<file path="src/rtl/car_pattern_gen.sv">
// Parking-lot sensor pattern generator: emits the {a,b} sequences a car produces
// while entering or leaving, and keeps the emulated occupancy count.
module car_pattern_gen #(
   parameter int MAX  = 25,
   parameter int HOLD = 2
) (
   input  logic       clk,
   input  logic       reset,
   input  logic       enter_req,
   input  logic       exit_req,
   output logic       ready,
   output logic       a,
   output logic       b,
   output logic       done,
   output logic       reject,
   output logic [4:0] count,
   output logic       full,
   output logic       clear
);

   localparam int HW = (HOLD > 1) ? $clog2(HOLD) : 1;
   localparam logic [HW-1:0] HOLD_LAST = HW'(HOLD - 1);
   localparam logic [4:0]    CNT_MAX   = 5'(MAX);

   typedef enum logic [2:0] {IDLE, E1, E2, E3, X1, X2, X3, GAP} state_t;

   state_t          state_q, state_d;
   logic [HW-1:0]   hold_q, hold_d;
   logic            dir_q, dir_d;        // 1 = enter path, 0 = exit path
   logic            a_q, a_d, b_q, b_d;
   logic            ready_q, ready_d;
   logic            done_q, done_d;
   logic            reject_q, reject_d;
   logic [4:0]      count_q, count_d;

   always_comb begin
      // NOTE: every variable gets a default first so no path leaves it unassigned (no latches).
      state_d  = state_q;
      hold_d   = hold_q;
      dir_d    = dir_q;
      reject_d = 1'b0;
      count_d  = count_q;
      a_d      = 1'b0;
      b_d      = 1'b0;

      if (state_q == IDLE) begin
         hold_d = '0;
         if (enter_req && exit_req) begin
            reject_d = 1'b1;
         end else if (enter_req) begin
            if (count_q == CNT_MAX) reject_d = 1'b1;
            else begin
               state_d = E1;
               dir_d   = 1'b1;
            end
         end else if (exit_req) begin
            if (count_q == 5'd0) reject_d = 1'b1;
            else begin
               state_d = X1;
               dir_d   = 1'b0;
            end
         end
      end else if (hold_q == HOLD_LAST) begin
         hold_d = '0;
         case (state_q)
            E1:      state_d = E2;
            E2:      state_d = E3;
            E3:      state_d = GAP;
            X1:      state_d = X2;
            X2:      state_d = X3;
            X3:      state_d = GAP;
            default: state_d = IDLE;
         endcase
      end else begin
         hold_d = hold_q + 1'b1;
      end

      // Outputs are computed from the next state so they land in registers.
      done_d  = (state_d == GAP) && (hold_d == HOLD_LAST);
      ready_d = (state_d == IDLE);
      if (done_d) count_d = dir_q ? count_q + 5'd1 : count_q - 5'd1;

      case (state_d)
         E1, X3:  a_d = 1'b1;
         E3, X1:  b_d = 1'b1;
         E2, X2:  begin a_d = 1'b1; b_d = 1'b1; end
         default: ;
      endcase
   end

   // NOTE: sequential state uses non-blocking assignments so all registers update together.
   always_ff @(posedge clk) begin
      if (reset) begin
         state_q  <= IDLE;
         hold_q   <= '0;
         dir_q    <= 1'b0;
         a_q      <= 1'b0;
         b_q      <= 1'b0;
         ready_q  <= 1'b1;
         done_q   <= 1'b0;
         reject_q <= 1'b0;
         count_q  <= 5'd0;
      end else begin
         state_q  <= state_d;
         hold_q   <= hold_d;
         dir_q    <= dir_d;
         a_q      <= a_d;
         b_q      <= b_d;
         ready_q  <= ready_d;
         done_q   <= done_d;
         reject_q <= reject_d;
         count_q  <= count_d;
      end
   end

   assign a      = a_q;
   assign b      = b_q;
   assign ready  = ready_q;
   assign done   = done_q;
   assign reject = reject_q;
   assign count  = count_q;
   assign full   = (count_q == CNT_MAX);
   assign clear  = (count_q == 5'd0);

endmodule
</file>
<file path="config.mk">
export PLATFORM = ihp-sg13g2
export DESIGN_NAME = car_pattern_gen
export DESIGN_NICKNAME = d
export VERILOG_FILES = /design/src/rtl/car_pattern_gen.sv
export SDC_FILE = /design/constraint.sdc
export NUM_CORES = 1
export LEC_CHECK = 0
export ABC_AREA = 0
export BUFFER_PORTS_ARGS = -buffer_cell sg13g2_buf_2
export CORE_AREA = 18 18 81 84
export DETAILED_ROUTE_END_ITERATION = 8
export DIE_AREA = 0 0 99 102
export PLACE_DENSITY = 0.67
export SLEW_MARGIN = 25
export SYNTH_ARGS = -nofsm -noshare
export SYNTH_HDL_FRONTEND = slang
export SYNTH_SLANG_ARGS = --single-unit
</file>
<file path="constraint.sdc">
create_clock -name clk -period 1.2 [get_ports clk]
set_clock_uncertainty 0.2 [all_clocks]
set_input_delay 0.12 -clock clk [delete_from_list [all_inputs] [get_ports clk]]
set_output_delay 0.12 -clock clk [all_outputs]
set_load 0.005 [all_outputs]
</file>
# After elaboration in Yosys (flattened, before gate mapping)
# Index checks and enable logic that the tools add are counted.
# Widths: inputs -> output; s select.
classes:
  addsub: 3
  eq_ne: 16
  mux: 22
  bitwise_logic: 2
  n_reduce_logical: 11
op_table:
  columns: ["cell", "count"]
  rows:
  - ["$eq 3x3->1 const B", 7]
  - ["$mux 3", 7]
  - ["$pmux 3 s5", 1]
  - ["$mux 1", 13]
  - ["$eq 3x2->1 const B", 4]
  - ["$reduce_or 4->1", 2]
  - ["$eq 3x1->1 const B", 2]
  - ["$logic_not 3->1", 2]
  - ["$add 5x1->5 const B", 1]
  - ["$eq 5x5->1 const B", 1]
  - ["$logic_not 5->1", 1]
  - ["$mux 5", 1]
  - ["$reduce_and 5->1", 1]
  - ["$sub 5x1->5 const B", 1]
  - ["$ne 2x2->1 const B", 2]
  - ["$reduce_or 2->1", 2]
  - ["$logic_and 1x1->1", 2]
  - ["$not 1->1", 2]
  - ["$reduce_bool 2->1", 1]
  - ["$add 1x1->1 const B", 1]
word_totals:
  ff_bits: 15
  inputBits: 4
  out_inout_bits: 12
  elab_cells: 63

# Longest topological paths before layout
# Gate-level depths: netlist (run 1).
logic_depth:
  depth_word: 9
  mapped_depth: 6
  depth_no_buf: 5

# Worst setup path before layout (run 1)
# No wires, ideal clock.
synth_timing:
  path_type: "register to register"
  start: "register count_q[0] (netlist: count[0])"
  end: "register count_q[4] (netlist: count[4])"
  arrival_ns: 0.752
  slack_ns: 0.125
  path_stages_with_launch: 7
  synth_period_minus_slack_ns: 1.075
  path_cell_list: "dfrbpq_1 -> buf_8 -> and4_2 -> and2_1 -> o21ai_1 -> xor2_1 -> nor2_1"
synth_via:
  elab_chain_cells: 8
synth_rtl:
  columns: ["element", "line_no", "text"]
  rows:
  - ["start, declared", "34", "logic [4:0] count_q, count_d;"]
  - ["start signal, assigned", "112", "count_q <= count_d;"]
  - ["$logic_not 5->1", "57", "if (count_q == 5'd0) reject_d = 1'b1;"]
  - ["$mux 3", "57", null]
  - ["$mux 3", "56", "end else if (exit_req) begin"]
  - ["$mux 3", "50", "end else if (enter_req) begin"]
  - ["$mux 3", "48", "if (enter_req && exit_req) begin"]
  - ["$mux 3", "46", "if (state_q == IDLE) begin"]
  - ["$eq 3x3->1", "79", "done_d = (state_d == GAP) && (hold_d == HOLD_LAST);"]
  - ["$logic_and 1x1->1", "79", null]
# Several ways; a longest one is shown, not always the timed one.
# A chain may end at the register's enable or synchronous reset.

# Final worst setup path (run 1)
layout_timing:
  start: "register count_q[2] (netlist: count[2])"
  end: "register count_q[4] (netlist: count[4])"
# The elaborated chain is that of the path after synthesis.

==> flow_metrics.py, run 1 <==
metrics = {
    "die": {
        "rows": 17,
        "io_pins": 16,
        "core_area_um2": 4010,
        "dieArea_um2": 10100,
        "die_y_um": 102,
        "taps": 0,
        "die_w_um": 99,
        "start_util_pct": 36.02,
    },
    "timing": {
        "drv_fanout": 0,
        "max_slew_margin_pct": 93.50,
        "max_freq_mhz": 883.4,
        "layout_setup_ws_ns": 0.06802,
        "setup_violations": 0,
        "tightest_slew_ns": 0.1631,
        "fin_crit_sh_pct": 94.33,
        "rsz0062_at_grt": "yes",
        "setup_tns_ns": 0,
        "slew_viol_final": 0,
        "fin_hold_ws_ns": -0.007750,
        "finalCriticalPeriod_ns": 1.132,
        "finalHoldViolations": 1,
    },
    "global_route": {
        "grt-ovfl-total": 0,
        "globalRouteTotalUtil_pct": 3.890,
        "grt_pass1_vias": 655,
        "grt_pass1_wl_mm": 4.104,
        "grt_max_degree": 9,
        "antenna_found_initial": 0,
    },
    "placed_design": {
        "place_area_um2": 1687,
        "hpwl_mm": 1.934,
        "dp_slack_ns": 0.05828,
        "io_buffers": 15,
        "gp_congestion": 0.4597,
        "dp_cells": 115,
    },
    "power_and_ir_drop": {
        "vdd_drop_max_v": 0.003495,
        "switchingPower_uw": 157.6,
        "power.internal_uw": 812.3,
        "pwr-share-seq_pct": 72.3,
        "p_comb_share_pct": 7.4,
        "pwr-share-clk_pct": 20.3,
        "p_sw_share_pct": 16.24,
        "leakage_nw": 139.1,
        "p_per_area_nw_per_um2": 512.1,
    },
    "route": {
        "first_iter_violations": 100,
        "ant_nets": 0,
        "vias": 715,
        "post-route-drc-count": 0,
        "via_per_inst": 5.257,
        "routed_wl_mm": 2.767,
        "first_pass_iters": 4,
        "wl_per_cell_um": 20.35,
    },
    "setup_path": {
        "critPathMaxStageDelay_ns": 0.21,
        "reg2reg_slack_ns": 0.07,
        "r2r-start": "count[2]",
        "critPathRequiredTime_ns": 1.07,
        "cp.depth": 6,
        "critPathKind": "flip-flop to flip-flop",
        "r2r-end": "count[4]",
        "path_delay_family": "simple AND/OR/NAND/NOR gates",
        "worstRegToRegCells": 6,
        "path_buf_inv": 1,
        "cp_max_fo": 5,
        "crit_arrival_ns": 1.00,
        "startpoint_type": "flip-flop",
        "cp_slowest_cell": "dfrbpq_2",
        "path_cells": "buf_1 > nor4_2 > nor2b_2 > o21ai_1 > xor2_1 > nor2_1",
        "endpoint_kind": "flip-flop",
    },
    "synth": {
        "synth_top_area_share_pct": 50.88,
        "ys_seq_area_share_pct": 50.88,
        "synth.avg_cell_area_um2": 17.40,
        "synth.cell_area_um2": 1444,
        "yosysWarningCount": 1,
        "synth_cell_types": 26,
        "synthTopCellsByArea": "dfrbpq_1 (51%), nor2_1 (6.0%), xnor2_1 (4.0%)",
        "yosys.area.top_type": "dfrbpq_1",
        "synth_cells": 83,
        "ys_ff_latch": 15,
    },
    "run": {
        "maxCapViolCount": 0,
    },
    "cts": {
        "clk_pin_slew_worst_paths_ns": 0.05,
        "htree_levels": 2,
        "cts_num_sinks": 15,
        "cts_root_buffer": "buf_2",
        "cts_buffers": 5,
        "clockBufferDepth": 2,
        "clk-insertion-delay-late_ns": 0.18,
        "cts_tree": "built",
    },
    "finish": {
        "drive_above_1_share_pct": 25.00,
        "fillers": 249,
        "final_area_um2": 1894,
        "nNetsFinal": 141,
        "final_cell_count_no_fill": 136,
        "n_antenna_cell": 0,
        "syn_to_final_growth_pct": 31.16,
    },
    "run_status": {
        "outcome": "complete, but fails checks",
        "violations": "hold timing",
    },
    "min_path": {
        "whs_path_depth": 4,
        "min_to": "dir_q",
        "min_from": "exit_req",
        "hold_path.class": "input pin to flip-flop",
    },
}
==> worst min-delay path, stage by stage <==
cell     delay (ns)
buf_2          0.07
a21oi_2        0.04
a21oi_1        0.07
nor3_1         0.04
==> power by group through the flow <==
stage	sequential, mW	clock, mW	combinational (mW)
2_1_floorplan	0.709	0	0.0386
3_3_place_gp	0.709	0	0.0599
3_5_place_dp	0.709	0	0.0612
4_1_cts	0.700	0.205	0.0674
5_1_grt	0.702	0.226	0.0806
6_report	0.701	0.197	0.0716
==> layout by cell type (no fill, tap or decap), types with 2 or more instances in the layout <==
master | synthesis | final
nor3_2 | 2 | 2
tiehi | 1 | 15
nor3_1 | 6 | 6
buf_1 | 1 | 16
o21ai_1 | 6 | 6
nand3_1 | 2 | 2
inv_1 | 1 | 2
xnor2_1 | 4 | 4
dfrbpq_1 | 15 | 10
xor2_1 | 4 | 4
nor2_1 | 12 | 12
nand2_1 | 2 | 2
nand2b_1 | 5 | 5
a21oi_1 | 3 | 2
and2_1 | 4 | 4
dlygate4sd3_1 | 0 | 3
a21oi_2 | 1 | 2
and3_1 | 2 | 2
buf_2 | 0 | 21
nand3b_1 | 3 | 3
dfrbpq_2 | 0 | 5
==> area by class of cell <==
class,count,area (um^2),share of cell area (%)
repair buffers,35,310.3,16.38
tie cells,15,108.9,5.747
clock inverters,1,5.443,0.2874
clock buffers,5,45.36,2.395
inverters,1,5.443,0.2874
multi-input cells,64,675.0,35.63
flip-flops and latches,15,743.9,39.27
==> per-stage QoR <==
stage / utilization (%) / power (mW)
2_1_floorplan: - / 0.7475
3_3_place_gp: 42.08 / 0.7690
3_5_place_dp: 42.08 / 0.7705
4_1_cts: 44.57 / 0.9719
5_1_grt: 47.24 / 1.009
6_report: 47.24 / 0.9701
==> synth_stat cells <==
cell type	instances
or3_1	1
a21oi_2	1
nor4_2	1
xor2_1	4
nor4_1	1
inv_1	1
nor2b_1	2
nor2_1	12
nand3b_1	3
buf_8	1
nand3_1	2
nand4_1	1
nor3_2	2
xnor2_1	4
buf_1	1
and3_1	2
and2_1	4
o21ai_1	6
dfrbpq_1	15
nor2_2	1
a21oi_1	3
nor3_1	6
nand2_1	2
and4_2	1
tiehi	1
nand2b_1	5
==> metal layers <==
layer	vias to the layer above	global-route usage [%]	routed length, um
Metal5	-	0	0
Metal4	0	0	113
Metal1	385	-	-
Metal2	310	11.47	1743
Metal3	20	4.794	911
==> flip-flops by register name, indices dropped and copies added (netlist names) <==
signal   cells
a            1
state_q      3
count        5
b            1
done         1
hold_q       1
ready        1
reject       1
dir_q        1
==> worst max-delay path by stage <==
stage,from,end,slack (ns)
final,count[2],count[4],0.07
after floorplan,count[0],count[4],0.13
after CTS,count[1],clear,0.002
after detailed placement,count[1],count[4],0.06
after global routing,count[1],clear,-0.03
after global placement,count[0],a,0.09
==> repair_timing <==
| action | 4_1_cts | 5_1_grt |
|---|---|---|
| endpoints found under the setup margin | 0 | 8 |
| endpoints found under the hold margin | 7 | 0 |
| setup buffers | 0 | 13 |
| resized for setup | 0 | 7 |
| hold buffers | 3 | 0 |
==> logic make-up (layout without fill, tap and decap cells) <==
logic type / Yosys count / count (layout) / share of synthesized area, %
compound gates: 10 / 10 / 6.658
xor+xnor: 8 / 8 / 8.040
buf+inv: 3 / 42 / 2.513
flops: 15 / 15 / 50.88
other cells: 1 / 15 / 0.5025
simple gates: 46 / 46 / 31.41
(Power assumes the default switching activity.)
==> run 2, diff against run 1 <==
Clock period 1.2 ns to 1.1 ns, I/O delays scaled along.
==> run 2 against run 1 <==
- the flow finishes with violations (setup timing)
- sequential cell count is the same
- count of clock-buffer cells in the layout unchanged
- largest power group unchanged
- sequential share of layout area decreased by 1.6 points
- die area is the same
- utilization increased by 2.3 points
- first-iteration DRC count down 61%
- via count rose by 1.4%
- global-route usage increased by 0.38 points
- sequential power rose by 9.3%
- routed wire length is 1.1% higher
- combinational power grew 20%
==> flow_metrics.py, run 2 (same netlist as run 1, synthesis figures left out) <==
metrics = {
    "run_status": {
        "outcome": "complete, but fails checks",
        "violations": "setup timing",
    },
    "setup_path": {
        "critPathKind": "flip-flop to flip-flop",
        "reg2reg_slack_ns": -0.04,
        "cp_max_fo": 3,
        "crit_arrival_ns": 0.99,
        "critPathRequiredTime_ns": 0.95,
        "startpoint_type": "flip-flop",
        "endpoint_kind": "flip-flop",
    },
    "placed_design": {
        "hpwl_mm": 2.041,
        "gp_congestion": 0.4589,
        "dp_slack_ns": -0.03185,
        "io_buffers": 15,
    },
    "run": {
        "maxCapViolCount": 0,
    },
    "power_and_ir_drop": {
        "pwr-share-seq_pct": 71.9,
        "total_power_mw": 1.066,
        "pwr-share-clk_pct": 20.0,
        "power.internal_uw": 892.2,
        "switchingPower_uw": 173.4,
        "leakage_nw": 133.8,
        "p_comb_share_pct": 8.1,
        "vdd_drop_max_v": 0.001889,
        "p_per_area_nw_per_um2": 536.4,
        "p_sw_share_pct": 16.27,
    },
    "global_route": {
        "grt_pass1_vias": 775,
        "globalRouteTotalUtil_pct": 4.266,
        "grt_pass1_wl_mm": 4.694,
        "grt_max_degree": 9,
        "grt-ovfl-total": 0,
        "antenna_found_initial": 0,
    },
    "timing": {
        "finalHoldViolations": 0,
        "rsz0062_at_grt": "yes",
        "tightest_slew_ns": 0.2230,
        "fin_crit_sh_pct": 103.3,
        "max_slew_margin_pct": 91.11,
        "setup_tns_ns": -0.08763,
        "drv_fanout": 0,
        "slew_viol_final": 0,
        "max_freq_mhz": 880.2,
        "setup_violations": 4,
        "layout_setup_ws_ns": -0.03606,
        "finalCriticalPeriod_ns": 1.136,
    },
    "die": {
        "die_y_um": 102,
        "core_area_um2": 4010,
        "die_w_um": 99,
        "dieArea_um2": 10100,
        "taps": 0,
        "rows": 17,
        "io_pins": 16,
        "start_util_pct": 36.02,
    },
    "finish": {
        "fillers": 251,
        "multiInputGateArea_um2": 698.5,
        "largest_reg_flops": 5,
        "drive_above_1_share_pct": 31.25,
        "mostFrequentLayoutCells": "buf_2 (25), buf_1 (20), tiehi (15)",
        "nNetsFinal": 149,
        "syn_to_final_growth_pct": 37.56,
        "final_common_cell": "buf_2",
        "seq_area_um2": 747.5,
        "final_core_util_pct": 49.55,
        "n_antenna_cell": 0,
    },
    "cts": {
        "cts_root_buffer": "buf_2",
        "clockBufferDepth": 2,
        "cts_tree": "built",
        "htree_levels": 2,
        "clk-insertion-delay-late_ns": 0.18,
        "cts_num_sinks": 15,
        "cts_buffers": 5,
        "clk_pin_slew_worst_paths_ns": 0.05,
    },
    "route": {
        "vias": 725,
        "first_iter_violations": 39,
        "routed_wl_mm": 2.797,
        "ant_nets": 0,
        "via_per_inst": 5.035,
        "post-route-drc-count": 0,
        "wl_per_cell_um": 19.42,
        "first_pass_iters": 4,
    },
    "min_path": {
        "hold_path.class": "input pin to flip-flop",
    },
}
[run 2: worst paths after layout]
check,startpoint,to,cells past startpoint
worst max-delay path,count[0],count[4],6
worst min-delay path,exit_req,dir_q,4
worst max register to register,count[0],count[4],6
worst min register to register,state_q[1],done,2
[run 2: layout make-up]
type / instances / share of cell area [%]
Clock inverter: 1 / 0.2740
Multi-Input combinational cell: 64 / 35.16
Tie cell: 15 / 5.479
Sequential cell: 15 / 37.63
Clock buffer: 5 / 2.283
Inverter: 1 / 0.2740
Timing Repair Buffer: 43 / 18.90
[run 2: power by group through the flow]
| stage | clock network (mW) | logic [mW] | registers, mW |
|---|---|---|---|
| 6_report | 0.213 | 0.0862 | 0.766 |
| 5_1_grt | 0.244 | 0.0955 | 0.766 |
| 4_1_cts | 0.223 | 0.0799 | 0.765 |
| 3_5_place_dp | 0 | 0.0680 | 0.774 |
| 3_3_place_gp | 0 | 0.0665 | 0.773 |
| 2_1_floorplan | 0 | 0.0421 | 0.773 |
[run 2: timing repair]
item | in CTS | in global routing
gates resized for setup | 10 | 8
endpoints found under the setup margin | 8 | 13
setup buffers | 12 | 3
endpoints found under the hold margin | 7 | 0
cloned | 0 | 0
pin swaps | 6 | 8
hold buffers | 3 | 0
[run 2: worst max-delay path, cell delays in order, from the launching register on]
cell and delay (ns):
dfrbpq_2 0.21, buf_2 0.09, and4_2 0.18, and2_1 0.10
o21ai_1 0.07, xor2_1 0.11, nor2_1 0.05
[run 2: stage by stage]
step | instances | hold slack [ns] | instance area, um^2
floorplan | 97 | -0.03186 | 1546
global placement | 121 | 0.09652 | 1731
detailed placement | 121 | 0.09522 | 1731
CTS | 142 | 0.02010 | 1941
global route | 144 | 0.01562 | 1987
finish | 144 | 0.02094 | 1987
[run 2: metal layers]
layer	up-vias	track usage, %	routed length (um)
Metal5	-	0	0
Metal4	0	0	41
Metal3	12	5.723	951
Metal2	309	11.99	1804
Metal1	404	-	-
==> run 3, diff against run 2 <==
Settings changed: RECOVER_POWER set to 50.
==> run 3 against run 2 <==
- the flow still finishes with violations (setup timing)
- clock power hardly changed
- global-route usage stayed put
- largest power group unchanged
- maximum frequency hardly changed
- largest cell class unchanged
- sequential share of layout area is 0.21 points higher
- total power is 0.24% lower
- worst setup slack hardly changed
- via count is 0.55% higher
- combinational power is 2.9% lower
- first-iteration DRC count is 10% higher
- design area is 0.55% lower
- sequential power hardly changed
- critical endpoint unchanged
==> flow_metrics.py, run 3 (same netlist as run 1, synthesis figures left out) <==
metrics = {
    "cts": {
        "cts_buffers": 5,
        "cts_root_buffer": "buf_2",
        "clk-insertion-delay-late_ns": 0.18,
        "clk_pin_slew_worst_paths_ns": 0.05,
        "cts_tree": "built",
        "cts_num_sinks": 15,
        "htree_levels": 2,
        "clockBufferDepth": 2,
    },
    "finish": {
        "nNetsFinal": 149,
        "final_cell_count_no_fill": 144,
        "n_antenna_cell": 0,
        "final_core_util_pct": 49.28,
        "syn_to_final_growth_pct": 36.81,
        "largest_reg_flops": 5,
        "mostFrequentLayoutCells": "buf_1 (26), buf_2 (19), tiehi (15)",
        "final_common_cell": "buf_1",
        "fillers": 254,
        "drive_above_1_share_pct": 27.08,
    },
    "timing": {
        "fin_crit_sh_pct": 103.3,
        "setup_tns_ns": -0.08841,
        "finalCriticalPeriod_ns": 1.136,
        "max_freq_mhz": 880.2,
        "slew_viol_final": 0,
        "max_slew_margin_pct": 91.11,
        "fin_hold_ws_ns": 0.02091,
        "finalHoldViolations": 0,
        "drv_fanout": 0,
        "layout_setup_ws_ns": -0.03607,
        "tightest_slew_ns": 0.2230,
        "rsz0062_at_grt": "yes",
        "setup_violations": 4,
    },
    "run_status": {
        "violations": "setup timing",
        "outcome": "complete, but fails checks",
    },
    "route": {
        "metal3_wirelength_um": 960,
        "highest_layer": "Metal4",
        "wl_metal2_mm": 1.793,
        "post-route-drc-count": 0,
        "vias": 729,
        "dr_wl_metal4_um": 41,
        "first_iter_violations": 43,
        "via_per_inst": 5.063,
        "wl_per_cell_um": 19.40,
        "first_pass_iters": 4,
        "ant_nets": 0,
        "routed_wl_mm": 2.794,
    },
    "die": {
        "io_pins": 16,
        "die_y_um": 102,
        "start_util_pct": 36.02,
        "die_w_um": 99,
        "rows": 17,
        "core_area_um2": 4010,
        "dieArea_um2": 10100,
        "taps": 0,
    },
    "setup_path": {
        "cp_max_fo": 3,
        "critPathKind": "flip-flop to flip-flop",
        "crit_arrival_ns": 0.99,
        "critPathRequiredTime_ns": 0.95,
        "endpoint_kind": "flip-flop",
        "startpoint_type": "flip-flop",
    },
    "placed_design": {
        "dp_cells": 121,
        "gp_congestion": 0.4589,
        "io_buffers": 15,
        "hpwl_mm": 2.041,
    },
    "global_route": {
        "grt_pass1_wl_mm": 4.694,
        "grt_max_degree": 9,
        "antenna_found_initial": 0,
        "grt-ovfl-total": 0,
        "globalRouteTotalUtil_pct": 4.266,
        "grt_pass1_vias": 775,
    },
    "power_and_ir_drop": {
        "p_sw_share_pct": 16.30,
        "vdd_drop_max_v": 0.001889,
        "pwr-share-clk_pct": 20.1,
        "p_comb_share_pct": 7.9,
        "p_per_area_nw_per_um2": 538.1,
        "total_power_mw": 1.063,
        "leakage_nw": 133.3,
        "pwr-share-seq_pct": 72.0,
        "power.internal_uw": 889.7,
        "switchingPower_uw": 173.3,
    },
    "run": {
        "maxCapViolCount": 0,
    },
    "min_path": {
        "hold_path.class": "input pin to flip-flop",
    },
}
## run 3: changes by cell type in the layout (fill, tap and decap cells not counted)
| cell | before | now |
|---|---|---|
| buf_1 | 20 | 26 |
| buf_2 | 25 | 19 |
## run 3: worst paths after layout
check	from	endpoint	slack (ns)	cells past startpoint
setup / recovery	count[0]	count[4]	-0.04	6
hold / removal	exit_req	dir_q	0.02	4
setup reg to reg	count[0]	count[4]	-0.04	6
hold reg to reg	state_q[1]	done	0.17	2
## run 3: final cells by class
type | count | area (um^2) | share of cell area [%]
clock buffers | 5 | 45.36 | 2.296
clock inverters | 1 | 5.443 | 0.2755
inverters | 1 | 5.443 | 0.2755
multi-input cells | 64 | 698.5 | 35.35
flip-flops and latches | 15 | 747.5 | 37.83
tie cells | 15 | 108.9 | 5.510
repair buffers | 43 | 364.7 | 18.46
## run 3: metrics by stage
step,setup WS [ns],instance area (um^2)
finish,-0.03607,1976
global route,-0.1102,1976
CTS,-0.05330,1941
detailed placement,-0.03185,1731
global placement,0.009303,1731
floorplan,0.02528,1546
## run 3: power by group through the flow
stage	sequential (mW)	combinational, mW	clock, mW
after floorplan	0.773	0.0421	0
after global placement	0.773	0.0665	0
after detailed placement	0.774	0.0680	0
after CTS	0.765	0.0799	0.223
after global routing	0.766	0.0930	0.244
final	0.766	0.0837	0.214
## run 3: layer usage
layer / GRT usage (%) / vias to the layer above
Metal1: - / 404
Metal3: 5.723 / 12
Metal4: 0 / 0
Metal5: 0 / -
Metal2: 11.99 / 313
## run 3: worst max-delay path: stages, from the launching register on
cell      delay (ns)
dfrbpq_2        0.21
buf_2           0.09
and4_2          0.18
and2_1          0.10
o21ai_1         0.07
xor2_1          0.11
nor2_1          0.05
## run 3: repair_timing
item,CTS,global route
pin swaps,6,8
hold buffers,3,0
gates resized for setup,10,8
setup buffers,12,3
endpoints found under the hold margin,7,0
setup endpoints to repair,8,13
